File: config.mk
export PLATFORM = asap7
export DESIGN_NAME = comp_seq_ctrl
export DESIGN_NICKNAME = d
export VERILOG_FILES = /design/src/rtl/comp_seq_ctrl_pkg.sv /design/src/rtl/comp_slice4.sv /design/src/rtl/comp_seq_ctrl.sv
export SDC_FILE = /design/constraint.sdc
export NUM_CORES = 1
export LEC_CHECK = 0
export ABC_AREA = 1
export BUFFER_PORTS_ARGS = -buffer_cell BUFx2_ASAP7_75t_R
export CAP_MARGIN = 20
export CORE_MARGIN = 3
export CORE_UTILIZATION = 45
export CORNER = WC
export CTS_BUF_LIST = BUFx4_ASAP7_75t_R BUFx8_ASAP7_75t_R
export DETAILED_ROUTE_END_ITERATION = 10
export GPL_TIMING_DRIVEN = 0
export PLACE_DENSITY_LB_ADDON = 0.2
export SLEW_MARGIN = 20
export SYNTH_ARGS = -nofsm -noshare
export SYNTH_HDL_FRONTEND = slang
export SYNTH_SLANG_ARGS = --single-unit
export TNS_END_PERCENT = 20
File: constraint.sdc
# times in ps, capacitances in fF
create_clock -name clk -period 620 [get_ports clk]
set_clock_uncertainty 15 [all_clocks]
set_input_delay 62 -clock clk [delete_from_list [all_inputs] [get_ports clk]]
set_output_delay 62 -clock clk [all_outputs]
set_load 2 [all_outputs]
File: src/rtl/comp_seq_ctrl_pkg.sv
// Shared definitions for the slice-sequenced comparator.
//   SLICE_W : width of one comparator slice
//   state_t : controller state encoding (2'd3 is unused and recovers to IDLE)
package comp_seq_ctrl_pkg;

    localparam int SLICE_W = 4;

    typedef enum logic [1:0] {
        IDLE = 2'd0,
        RUN  = 2'd1,
        DONE = 2'd2
    } state_t;

endpackage

File: src/rtl/comp_slice4.sv
// Combinational 4-bit unsigned equal/greater/less slice comparator.
// Ports:
//   i_a, i_b : slice operands (unsigned)
//   o_eq     : i_a == i_b
//   o_gt     : i_a >  i_b
//   o_lt     : i_a <  i_b
module comp_slice4
    import comp_seq_ctrl_pkg::*;
(
    input  logic [SLICE_W-1:0] i_a,
    input  logic [SLICE_W-1:0] i_b,
    output logic               o_eq,
    output logic               o_gt,
    output logic               o_lt
);

    always_comb begin
        o_eq = (i_a == i_b);
        o_gt = (i_a >  i_b);
        o_lt = (i_a <  i_b);
    end

endmodule

File: src/rtl/comp_seq_ctrl.sv
// Wide unsigned comparator built from one 4-bit slice comparator. Operands are
// registered on the start handshake, then walked MSB slice first, one slice per
// cycle, stopping at the first unequal slice.
// Ports:
//   clk, rst_n               : clock, synchronous active-low reset
//   start_valid/start_ready  : operand handshake (a, b sampled on accept)
//   a, b                     : DATA_W-bit unsigned operands
//   res_valid/res_ready      : result handshake
//   eq, gt, lt               : one-hot compare result while res_valid
//   cycles                   : number of slices evaluated (1..NSLICE)
module comp_seq_ctrl
    import comp_seq_ctrl_pkg::*;
#(
    parameter  int DATA_W = 16,
    localparam int NSLICE = DATA_W / SLICE_W,
    localparam int IDX_W  = (NSLICE > 1) ? $clog2(NSLICE) : 1
) (
    input  logic              clk,
    input  logic              rst_n,
    input  logic              start_valid,
    output logic              start_ready,
    input  logic [DATA_W-1:0] a,
    input  logic [DATA_W-1:0] b,
    output logic              res_valid,
    input  logic              res_ready,
    output logic              eq,
    output logic              gt,
    output logic              lt,
    output logic [IDX_W:0]    cycles
);

    state_t              r_state;
    state_t              w_state_nxt;
    logic [DATA_W-1:0]   r_a_q;
    logic [DATA_W-1:0]   r_b_q;
    logic [IDX_W-1:0]    r_idx;
    logic [IDX_W:0]      r_cnt;
    logic                r_eq;
    logic                r_gt;
    logic                r_lt;

    logic [SLICE_W-1:0]  w_a_slice;
    logic [SLICE_W-1:0]  w_b_slice;
    logic                w_slice_eq;
    logic                w_slice_gt;
    logic                w_slice_lt;
    logic                w_accept;
    logic                w_last;

    // Only the currently indexed slice reaches the shared comparator.
    assign w_a_slice = r_a_q[r_idx*SLICE_W +: SLICE_W];
    assign w_b_slice = r_b_q[r_idx*SLICE_W +: SLICE_W];
    assign w_last    = (r_idx == '0);

    comp_slice4 u_slice (
        .i_a  (w_a_slice),
        .i_b  (w_b_slice),
        .o_eq (w_slice_eq),
        .o_gt (w_slice_gt),
        .o_lt (w_slice_lt)
    );

    always_ff @(posedge clk) begin
        if (!rst_n) begin
            r_state <= IDLE;
        end else begin
            r_state <= w_state_nxt;
        end
    end

    always_comb begin
        w_state_nxt = r_state;
        // start_ready is gated by rst_n so nothing is accepted during reset.
        start_ready = rst_n && (r_state == IDLE);
        res_valid   = (r_state == DONE);
        w_accept    = start_valid && start_ready;
        case (r_state)
            IDLE: begin
                if (w_accept) begin
                    w_state_nxt = RUN;
                end
            end
            RUN: begin
                if (!w_slice_eq || w_last) begin
                    w_state_nxt = DONE;
                end
            end
            DONE: begin
                if (res_ready) begin
                    w_state_nxt = IDLE;
                end
            end
            default: begin
                w_state_nxt = IDLE;
            end
        endcase
    end

    // Operands are pure data: no reset; a reset simply prevents them from being used.
    always_ff @(posedge clk) begin
        if (w_accept) begin
            r_a_q <= a;
            r_b_q <= b;
        end
    end

    always_ff @(posedge clk) begin
        if (!rst_n) begin
            r_idx <= '0;
            r_cnt <= '0;
            r_eq  <= 1'b0;
            r_gt  <= 1'b0;
            r_lt  <= 1'b0;
        end else begin
            case (r_state)
                IDLE: begin
                    if (w_accept) begin
                        r_idx <= IDX_W'(NSLICE - 1);
                        r_cnt <= '0;
                    end
                end
                RUN: begin
                    r_cnt <= r_cnt + (IDX_W+1)'(1);
                    if (!w_slice_eq) begin
                        r_gt <= w_slice_gt;
                        r_lt <= w_slice_lt;
                    end else if (w_last) begin
                        r_eq <= 1'b1;
                    end else begin
                        r_idx <= r_idx - IDX_W'(1);
                    end
                end
                DONE: begin
                    if (res_ready) begin
                        r_eq <= 1'b0;
                        r_gt <= 1'b0;
                        r_lt <= 1'b0;
                    end
                end
                default: begin
                    r_eq <= 1'b0;
                    r_gt <= 1'b0;
                    r_lt <= 1'b0;
                end
            endcase
        end
    end

    assign eq     = r_eq;
    assign gt     = r_gt;
    assign lt     = r_lt;
    assign cycles = r_cnt;

endmodule
# --- Word level (Yosys, flattened, before mapping) ---
# Cells that the tools add are included.
op_classes:
  muxes: 18
  eq_ne: 10
  reduce_logical: 12
  addsub: 2
  order_cmp: 2
  shift: 2
  n_bitwise: 1
op_table:
  columns: ["operator", "n"]
  rows:
  - ["indexed part select 16 x 5 -> 4 bit", 2]
  - ["2-to-1 mux 2 bit", 6]
  - ["inequality test 2 bit (second input constant)", 6]
  - ["case mux 1 bit (3 select lines)", 3]
  - ["AND reduction 4 bit", 2]
  - ["case mux 2 bit (3 select lines)", 1]
  - ["case mux 3 bit (2 select lines)", 1]
  - ["AND reduction 3 bit", 2]
  - ["2-to-1 mux 1 bit", 5]
  - ["== test 4 bit", 1]
  - ["> comparator 4 bit", 1]
  - ["logical NOT 2 bit", 2]
  - ["less-than comparator 4 bit", 1]
  - ["case mux 2 bit (2 select lines)", 1]
  - ["adder 3 x 1 -> 3 bit (second input constant)", 1]
  - ["2-to-1 mux 3 bit", 1]
  - ["== test 2 x 1 -> 1 bit (second input constant)", 1]
  - ["== test 2 bit (second input constant)", 1]
  - ["logical AND 1 bit", 2]
  - ["inequality test 2 x 1 -> 1 bit (second input constant)", 1]
  - ["AND reduction 2 bit", 1]
  - ["nonzero test 2 bit", 1]
  - ["subtractor 2 x 1 -> 2 bit (second input constant)", 1]
  - ["logical NOT 1 bit", 1]
  - ["2 further kinds", 2]
totals:
  regBits: 42
  word_cells: 55
  output_inout_bits: 8

# --- Logic depth before layout (Yosys ltp) ---
# Gate-level depths: netlist (run 1).
depth:
  depth_word: 6
  mapped_depth: 13

# --- Hierarchy ---
# Synthesis (run 1) repeated with hierarchy kept, for this count alone.
unflattened:
  cells_unflattened: 256
  hier_area_um2: 31.741
by_module_without_submodules:
  columns: ["mod", "seq_area_each_um2", "cells_each", "area_per_inst_um2", "instances"]
  rows:
  - ["comp_seq_ctrl", 12.247, 233, 29.466, 1]
  - ["comp_slice4", 0.000, 23, 2.274, 1]

# --- Least setup slack after synthesis (run 1) ---
# OpenSTA, ideal clock, no wires.
synth_timing:
  path_type: "register -> register"
  start: "register r_idx[0]"
  end: "register r_idx[0]"
  required_ps: 577.5
  period_less_slack_ps: 454.6
  arrival_ps: 412.1
  path_buffers: 2
  path_stages_with_launch: 13
  path_slack_ps: 165.4
  setup_ps: 27.5
  path_cell_list: "DFFHQNx1 BUFx12f INVx13 BUFx12f NOR2x1 NOR2x1 NOR2x2 NOR2x2 AOI21x1 NAND2x2 OAI21x1 AO21x1 AND2x4"
synth_via:
  elab_chain_cells: 4
synth_lines:
  columns: ["element", "line", "text"]
  rows:
  - ["from (decl)", "comp_seq_ctrl.sv:36", "logic [IDX_W-1:0] r_idx;"]
  - ["from (signal assigned)", "comp_seq_ctrl.sv:118", "r_idx <= IDX_W'(NSLICE - 1);"]
  - ["from (signal assigned)", "comp_seq_ctrl.sv:130", "r_idx <= r_idx - IDX_W'(1);"]
  - ["indexed part select 16 x 5 -> 4 bit (tied with other cells)", "comp_seq_ctrl.sv:51", "assign w_a_slice = r_a_q[r_idx*SLICE_W +: SLICE_W];"]
  - ["== test 4 bit / 2-to-1 mux 2 bit (equally long branches)", "comp_slice4.sv:18, comp_seq_ctrl.sv:127", null]
  - ["inequality test 2 bit (no source line) / 2-to-1 mux 2 bit (equally long branches)", null, null]
  - ["AND reduction 4 bit (no source line) / case mux 2 bit (2 select lines) (equally long branches)", null, null]
# Parallel ways exist; a longest one is shown, timed or not. The select of a mux whose other input is x is not followed.
# A chain may end at the register's enable or synchronous reset.

# --- Worst setup path in the final report (run 1) ---
# Ends and elaborated chain as after synthesis.

==> metrics.txt, run 1 <==
Die Ht 14.5 um; dpl cell area 37.2 um2; clock buffer depth 2; Post-DRT Antenna Nets 0; pwr dens 4670 mW/mm2; Clock Root Buffer BUFx4; fmax 2.08 GHz; post-detailed-placement half-perimeter wirelength 508 um; peak supply drop 1.19 mV; RSZ-0062 raised after global routing false; most frequent cell after synthesis NOR2x1; gr usage total 0.0379; port bufs 43; total chip power 0.189 mW; top_reg_cell synth DFFHQNx1; detailed-route DRC error count 0; clock power share 0.197; Via Count 2,166; gr busiest metal M2; Maximum Capacitance Violations 0; largest net degree at the start of global routing 14; Post-Syn Nets 284; outcome complete, no violations; worst r2r src r_idx[0]$_SDFFE_PN0P_; # setup viols final 0; largest area contributor in the netlist DFFHQNx1; largest cells by area after synthesis DFFHQNx1, NOR2x1, AO21x1; drt pass-1 iters 3; Hold Fails Final Rpt 0; Leak Pwr 475 nW; crit-path max FO 10; Logic pwr share 0.349; M2 Use GR 0.0770; Sw Pwr 0.0629 mW; crit path time final 481 ps; Antenna Cells 0; Worst slew margin 0.707; Layout Nets 367; Worst Path Required 674 ps; GR Util M4 0.0219; Initial Util 0.473; internal power 0.125 mW; area delta synth->final 25.1%; vias in the first global route 2,220; Setup CP Type flip-flop to flip-flop; worst-skew pair later-pin latency 82 ps; fillers 400; Worst Setup Start Kind flip-flop; Worst Setup End Kind flip-flop; Final Util 0.592; CTS clk-pin slew, worst paths 39 ps; CTS tree done; Clock Sinks 42; cts bufs inserted 5; core area 68.2 um2; Seq cells post-synth 42; Synth top cells by count NOR2x1, DFFHQNx1, AO21x1; Die W 14.5 um; Flop pwr share 0.454; worst hold start a[14]; Crit. Startpoint r_idx[0]$_SDFFE_PN0P_; M3 usage 0.0688; count of final max-slew check failures 0; share of cells above drive strength 1 0.361; row cnt 30; H-tree levels 2; Least-Margin Pin Slew 93.8 ps; Avg Cell Area, Syn 0.130 um2; largest stage delay on the critical path 96 ps; critical path, cell by cell BUFx12f -> INVx13 -> BUFx12f -> NOR2x1 -> NOR2x1 -> NOR2x2 -> NOR2x2 -> AOI21x1 -> NAND2x2 -> OAI21x1 -> AO21x1 -> AND2x4; HP Class input port to flip-flop; DRT iter0 DRCs 45; Net Sw Frac 0.333; first-pass GRT wire length 1030 um; Final Cycle Share 0.775; Final Instance Area 40.4 um2; Slowest-stage cell, CP DFFHQNx1; cells after synthesis 248; Yosys Warn Count 1; cell area after synthesis 32.3 um2; Ports 44; share of the synthesized area in the top cell type 0.379; Total Routed Length 638 um; Seq/Total Area, Yosys 0.379; Setup TNS 0 ps; Die Footprint 209 um2; CTS resizes 0; placer congestion estimate 0.533; per-cell routed wire length 1.63 um; WP data arrival 534 ps; ys async rst share 0; grt total ovfl 0; Yosys cell types 30; Vias/cell 5.53
## cells in the final DEF, fill, tap and decap left out, types with 2 or more instances in the layout
master,n
AOI21x1,9
BUFx12f,3
OR2x2,2
BUFx4,5
OAI22x1,6
AND3x1,5
NOR2x2,8
NOR2x1,59
AO21x1,40
DFFHQNx1,42
BUFx2,83
NAND2x1,7
INVx1,20
AND2x2,3
OAI21x1,21
INVx2,2
## final cells by class
| type | instances | area, um2 | area share |
|---|---|---|---|
| plain buffers | 12 | 1.53 | 0.0379 |
| clock buffers | 6 | 0.685 | 0.0170 |
| clock inverters | 2 | 0.146 | 0.00361 |
| inverters | 24 | 1.41 | 0.0350 |
| multi-input cells | 170 | 17.1 | 0.423 |
| flip-flops and latches | 42 | 12.2 | 0.303 |
| well taps | 60 | 1.75 | 0.0433 |
| repair buffers | 76 | 5.54 | 0.137 |
## power groups by stage
stage / combinational, mW / sequential, mW / clock [mW]
floorplan: 0.0556 / 0.0872 / 0
global placement: 0.0633 / 0.0881 / 0
CTS: 0.0666 / 0.0857 / 0.0381
global route: 0.0695 / 0.0863 / 0.0402
finish: 0.0660 / 0.0856 / 0.0372
detailed placement: 0.0638 / 0.0881 / 0
## per-stage QoR
step                setup WS [ps]  std cells  hold slack (ps)
CTS                           140        392             17.2
finish                        139        392             18.4
global placement              142        351             62.7
detailed placement            140        351             64.2
global route                  119        392             14.2
floorplan                     165        248             50.9
## per-layer routing
layer | vias to the layer above | wire (um)
M1 | 967 | -
M2 | 1091 | 259
M3 | 77 | 272
M4 | 31 | 58
M5 | 0 | 47
M6 | 0 | 0
M7 | - | 0
## state kept, by name, indices dropped and copies added, names as in the netlist
name	flops
r_a_q	16
r_state	2
r_b_q	16
r_idx	2
gt	1
eq	1
cycles	3
lt	1
## cell families (layout without fill, tap and decap cells)
family	count (synthesis)	count (layout)	share of synthesized area
adder cells (fa/ha/maj)	1	1	0.00406
AO/OA/AOI/OAI	78	78	0.251
buffers and inverters	36	120	0.0912
AND/OR/NAND/NOR	89	89	0.265
flip-flops	42	42	0.379
XOR/XNOR	2	2	0.0104
## path summary, 6_finish.rpt
path,depth (start not counted),slack (ps),end
setup / recovery,12,139,r_idx[0]$_SDFFE_PN0P_
hold / removal,3,18,r_a_q[14]$_DFFE_PP_
setup reg to reg,12,139,r_idx[0]$_SDFFE_PN0P_
hold reg to reg,1,64,eq$_SDFFE_PN0P_
## worst max-delay path, delay by kind of cell, from the launching register on
kind	cells	cell delay, ps
AO/OA/AOI/OAI	3	111
flip-flops	1	96
buffers and inverters	3	90
AND/OR/NAND/NOR	6	146
## timing repair
item | 4_1_cts | 5_1_grt
hold buffers | 33 | 0
setup buffers | 0 | 0
setup endpoints to repair | 0 | 0
hold endpoints to repair | 33 | 0
No activity file was read; power rests on OpenSTA's default activity.
==> run 2: changes to the inputs <==
clock period = 500 ps   (was 620 ps; I/O delays follow)
==> run 2 against run 1 <==
Global-route usage unchanged. Sequential power up 24%. Non-clock buffer count rose by 1. Hold slack got worse by 12 ps. Clock power is 24% higher. Routed wire length is 0.63% higher. Critical path type unchanged. Power up 24%. Fmax increased by 0.28%.
==> metrics.txt, run 2 (synthesized netlist as in run 1, its figures left out) <==
outcome complete, no violations; Worst Setup Start Kind flip-flop; Antenna Cells 0 (unchanged); CTS clk-pin slew, worst paths 39 ps (about the same); fmax 2.09 GHz (+0.28%); grt total ovfl 0 (unchanged); Setup CP Type flip-flop to flip-flop; worst hold slack 6.16 ps (-12.2 ps); crit path time final 479 ps (-1.33 ps); Vias/cell 5.57 (+0.85%); hold depth 3 (unchanged); Total Routed Length 642 um (+0.63%); Worst Setup End Kind flip-flop; # setup viols final 0 (unchanged); count of final max-slew check failures 0 (unchanged); Worst slew margin 0.707 (about the same); worst-skew pair later-pin latency 82 ps (about the same); highest-count cells in the layout ignoring fill and taps BUFx2, NOR2x1, DFFHQNx1, AO21x1, OAI21x1; clock buffer depth 2 (unchanged); Worst R2R Path Depth 12 (unchanged); gr usage total 0.0379 (unchanged); share of cells above drive strength 1 0.363 (+0.00192); first-pass GRT wire length 1030 um (unchanged); delay-heaviest family, CP simple AND/OR/NAND/NOR gates; Hold EP r_a_q[6]$_DFFE_PP_; Die W 14.5 um (unchanged); post-route worst setup slack 20.6 ps (-119 ps); Setup TNS 0 ps (unchanged); Reg2Reg Capture Point gt$_SDFFE_PN0P_; worst slack, placed 20.5 ps (-120 ps); CP bufs+invs 3 (unchanged); r2r setup slk 21 ps (-119 ps); Least-Margin Pin Slew 93.9 ps (+0.0217 ps); area delta synth->final 25.5%; Post-DRT Antenna Nets 0 (unchanged); vias in the first global route 2,220 (unchanged); peak supply drop 1.48 mV (+25%); Final Cycle Share 0.959 (+0.183); largest net degree at the start of global routing 14 (unchanged); WP data arrival 524 ps (-11 ps); Die Ht 14.5 um (unchanged); CTS tree done; post-detailed-placement half-perimeter wirelength 508 um (unchanged); fillers 400 (unchanged); Worst Path Required 544 ps (-130 ps); Initial Util 0.473 (unchanged); drt pass-1 iters 3 (unchanged); crit-path max FO 10 (unchanged); Slowest-stage cell, CP DFFHQNx1; H-tree levels 2 (unchanged); Ports 44 (unchanged); core area 68.2 um2 (unchanged); DRT iter0 DRCs 43 (-4.4%); Final Util 0.594 (+0.00171); critical path, cell by cell BUFx12 -> INVx13 -> BUFx12f -> NOR2x1 -> NOR2x1 -> NOR2x2 -> NOR2x2 -> AOI21x1 -> NAND2x2 -> OAI21x1 -> OR2x2 -> AOI21x1; total chip power 0.235 mW (+24%); Die Footprint 209 um2 (unchanged); per-cell routed wire length 1.63 um (+0.37%); Maximum Capacitance Violations 0 (unchanged); port bufs 43 (unchanged); pwr dens 5790 mW/mm2 (+24%); Clock Sinks 42 (unchanged); Via Count 2,190 (+1.1%); Clock Root Buffer BUFx4; Layout Nets 368 (+0.27%); Leak Pwr 477 nW (+0.42%); row cnt 30 (unchanged); Hold Fails Final Rpt 0 (unchanged); worst hold start a[6]; largest stage delay on the critical path 87 ps (-9 ps); placer congestion estimate 0.533 (unchanged); cts bufs inserted 5 (unchanged); RSZ-0062 raised after global routing false; detailed-route DRC error count 0 (unchanged); HP Class input port to flip-flop; worst r2r src r_idx[0]$_SDFFE_PN0P_; commonest non-fill, non-tap cell in the layout BUFx2
==> run 2: power by group <==
part	switching (mW)	internal [mW]
sequential	0.0101	0.0958
combinational	0.0425	0.0396
clock	0.0257	0.0206
==> run 2: how the worst max path moves through the flow <==
stage,from,end,slack (ps),cells after the start
4_1_cts,r_idx[0]$_SDFFE_PN0P_,r_idx[0]$_SDFFE_PN0P_,20,12
3_5_place_dp,r_idx[0]$_SDFFE_PN0P_,r_idx[0]$_SDFFE_PN0P_,20,12
6_report,r_idx[0]$_SDFFE_PN0P_,gt$_SDFFE_PN0P_,21,12
2_1_floorplan,r_idx[0]$_SDFFE_PN0P_,r_idx[0]$_SDFFE_PN0P_,45,12
5_1_grt,r_idx[0]$_SDFFE_PN0P_,r_idx[1]$_SDFFE_PN0P_,0.9,13
3_3_place_gp,r_idx[0]$_SDFFE_PN0P_,r_idx[0]$_SDFFE_PN0P_,22,12
==> run 2: repair_timing <==
| action | CTS | global route |
|---|---|---|
| hold buffers | 33 | 0 |
| setup buffers | 0 | 1 |
| hold endpoints to repair | 33 | 0 |
| gates resized for setup | 0 | 1 |
| setup endpoints to repair | 0 | 1 |
==> run 2: routing by layer <==
| metal | share of wire | global-route usage | routed length, um |
|---|---|---|---|
| M2 | 0.41 | 0.0770 | 262 |
| M7 | 0 | 0 | 0 |
| M5 | 0.073 | 0.0186 | 47 |
| M4 | 0.087 | 0.0219 | 56 |
| M3 | 0.43 | 0.0688 | 274 |
| M6 | 0 | 0 | 0 |
==> run 2: worst min-delay path, stage by stage <==
cell	delay (ps)
BUFx2	23
BUFx2	26
AO21x1	30
==> run 2: final cells by class <==
type                    count  area, um2  area share
clock inverters             2      0.146     0.00360
flip-flops and latches     42       12.2       0.302
well taps                  60       1.75      0.0432
repair buffers             77       5.69       0.140
clock buffers               6      0.685      0.0169
multi-input cells         170       17.1       0.422
plain buffers              12       1.50      0.0371
inverters                  24       1.41      0.0349
==> run 2: stage by stage <==
step	cell area, um2	cells
CTS	40.4	392
global route	40.5	393
detailed placement	37.2	351
finish	40.5	393
global placement	37.2	351
floorplan	32.3	248
==> run 3: changes to the inputs <==
==> constraint.sdc (replaced) <==
# times in ps, capacitances in fF
create_clock -name clk -period 500 [get_ports clk]
set_clock_uncertainty 15 [all_clocks]
set_input_delay 100 -clock clk [delete_from_list [all_inputs] [get_ports clk]]
set_output_delay 100 -clock clk [all_outputs]
set_load 2 [all_outputs]
==> run 3 against run 2 <==
Non-clock buffer count shrank 33. Sequential cell count did not move. Via count down 6.5%. Hold slack gained 24 ps. Cell count down 8.4%. Die area did not move. Core utilization down 3.5 points. First-iteration DRC count increased by 4.7%. Clock power barely moved. Sequential power hardly changed. Worst setup slack better by 2.7 ps. Power decreased by 1.7%. Largest power group unchanged.
==> metrics.txt, run 3 (synthesized netlist as in run 1, its figures left out) <==
hold-fix buffers at CTS 0 (-100%); RSZ-0062 raised after global routing false; post-route worst setup slack 23.3 ps (+2.72 ps); Antenna Cells 0 (unchanged); Setup CP Type flip-flop to flip-flop; Final Cycle Share 0.953 (-0.00545); Least-Margin Pin Slew 93.9 ps (-0.00343 ps); count of final max-slew check failures 0 (unchanged); core area 68.2 um2 (unchanged); vias in the first global route 2,111 (-4.9%); area delta synth->final 18.1%; crit path time final 477 ps (-2.72 ps); fillers 418 (+4.5%); outcome complete, no violations; Initial Util 0.473 (unchanged); Post-DRT Antenna Nets 0 (unchanged); per-cell routed wire length 1.73 um (+5.6%); Die W 14.5 um (unchanged); post-detailed-placement half-perimeter wirelength 508 um (unchanged); CTS tree done; commonest non-fill, non-tap cell in the layout NOR2x1; grt total ovfl 0 (unchanged); Sw Pwr 0.0770 mW (-1.5%); non-filler instance count after layout 360 (-8.4%); DRT iter0 DRCs 45 (+4.7%); peak supply drop 1.46 mV (-1.2%); share of cells above drive strength 1 0.293 (-0.0700); first-pass GRT wire length 992 um (-3.6%); Layout Nets 335 (-9.0%); HP Class input port to flip-flop; footprint of the multi-input gates 17.1 um2 (unchanged); CTS clk-pin slew, worst paths 38 ps (about the same); Setup TNS 0 ps (unchanged); detailed-route DRC error count 0 (unchanged); internal power 0.153 mW (-1.7%); Die Footprint 209 um2 (unchanged); worst slack, placed 20.5 ps (unchanged); cts bufs inserted 5 (unchanged); crit-path max FO 6 (-4); Maximum Capacitance Violations 0 (unchanged); # setup viols final 0 (unchanged); Worst Setup Start Kind flip-flop; Flop pwr share 0.459 (+0.007); Leak Pwr 445 nW (-6.5%); WP data arrival 521 ps (-3 ps); Worst Setup End Kind flip-flop; Ports 44 (unchanged); placer congestion estimate 0.533 (unchanged); Worst Path Required 544 ps (about the same); sequential cell area 12.2 um2 (unchanged); row cnt 30 (unchanged); worst hold slack 30.6 ps (+24.4 ps); Vias/cell 5.69 (+2.0%); Logic pwr share 0.341 (-0.010); clock buffer depth 2 (unchanged); r2r setup slk 23 ps (+3 ps); Final Util 0.559 (-0.0353); largest net degree at the start of global routing 14 (unchanged); highest-count cells in the layout ignoring fill and taps NOR2x1, BUFx2, DFFHQNx1, AO21x1, OAI21x1; Hold Fails Final Rpt 0 (unchanged); Die Ht 14.5 um (unchanged); Clock Root Buffer BUFx4; clock power share 0.199 (+0.002); Via Count 2,047 (-6.5%); gr usage total 0.0369 (-0.00100); drt pass-1 iters 4 (+1); worst-skew pair later-pin latency 82 ps (about the same); pwr dens 6060 mW/mm2 (+4.5%); Total Routed Length 621 um (-3.3%); Net Sw Frac 0.334 (+0.000398); port bufs 43 (unchanged); Worst slew margin 0.707 (about the same); fmax 2.10 GHz (+0.57%); H-tree levels 2 (unchanged); Clock Sinks 42 (unchanged); post-placement cell count 351 (unchanged)
run 3: cell types whose count changed in the layout (fill, tap and decap cells not counted), sizes merged:
cell and delta:
BUF -33
run 3: final timing paths:
kind / depth (start not counted) / startpoint / endpoint
setup / recovery: 11 / r_idx[0]$_SDFFE_PN0P_ / gt$_SDFFE_PN0P_
hold / removal: 2 / a[14] / r_a_q[14]$_DFFE_PP_
setup reg to reg: 11 / r_idx[0]$_SDFFE_PN0P_ / gt$_SDFFE_PN0P_
hold reg to reg: 1 / eq$_SDFFE_PN0P_ / eq$_SDFFE_PN0P_
run 3: final cells by class:
type,instances,share of cell area
buffer,12,0.0394
timing repair buffer,44,0.0860
sequential,42,0.321
clock buffer,6,0.0180
tap,60,0.0459
clock inverter,2,0.00382
inverter,24,0.0371
multi-input combinational,170,0.449
run 3: repair_timing:
action	in CTS	in global routing
setup endpoints to repair	0	1
resized for setup	0	1
setup buffers	0	1
run 3: stage by stage:
stage | total power [mW] | cell area (um2)
2_1_floorplan | 0.177 | 32.3
3_3_place_gp | 0.188 | 37.2
3_5_place_dp | 0.188 | 37.2
4_1_cts | 0.233 | 38.0
5_1_grt | 0.240 | 38.1
6_report | 0.231 | 38.1
run 3: metal layers:
layer	wire length (um)	vias to the layer above	part of all wire	GRT usage
M2	254	1038	0.41	0.0747
M5	45	0	0.072	0.0190
M4	58	33	0.093	0.0224
M3	262	73	0.42	0.0656
M6	0	0	0	0
M7	0	-	0	0
M1	-	903	-	-
run 3: worst max-delay path, cell delays in order (launching register included):
cell and delay [ps]:
DFFHQNx1 86, BUFx12 52, BUFx6f 32, OAI21x1 20, NOR2x1 22, NOR2x1 25
XNOR2x1 43, NOR2x1 35, INVx3 24, OAI21x1 32, OR2x2 47, AOI21x1 17
run 3: power by group through the flow:
stage	clock network [mW]	logic, mW	registers [mW]
6_report	0.0460	0.0787	0.106
5_1_grt	0.0497	0.0830	0.107
4_1_cts	0.0473	0.0792	0.106
3_5_place_dp	0	0.0790	0.109
3_3_place_gp	0	0.0784	0.109
2_1_floorplan	0	0.0689	0.108
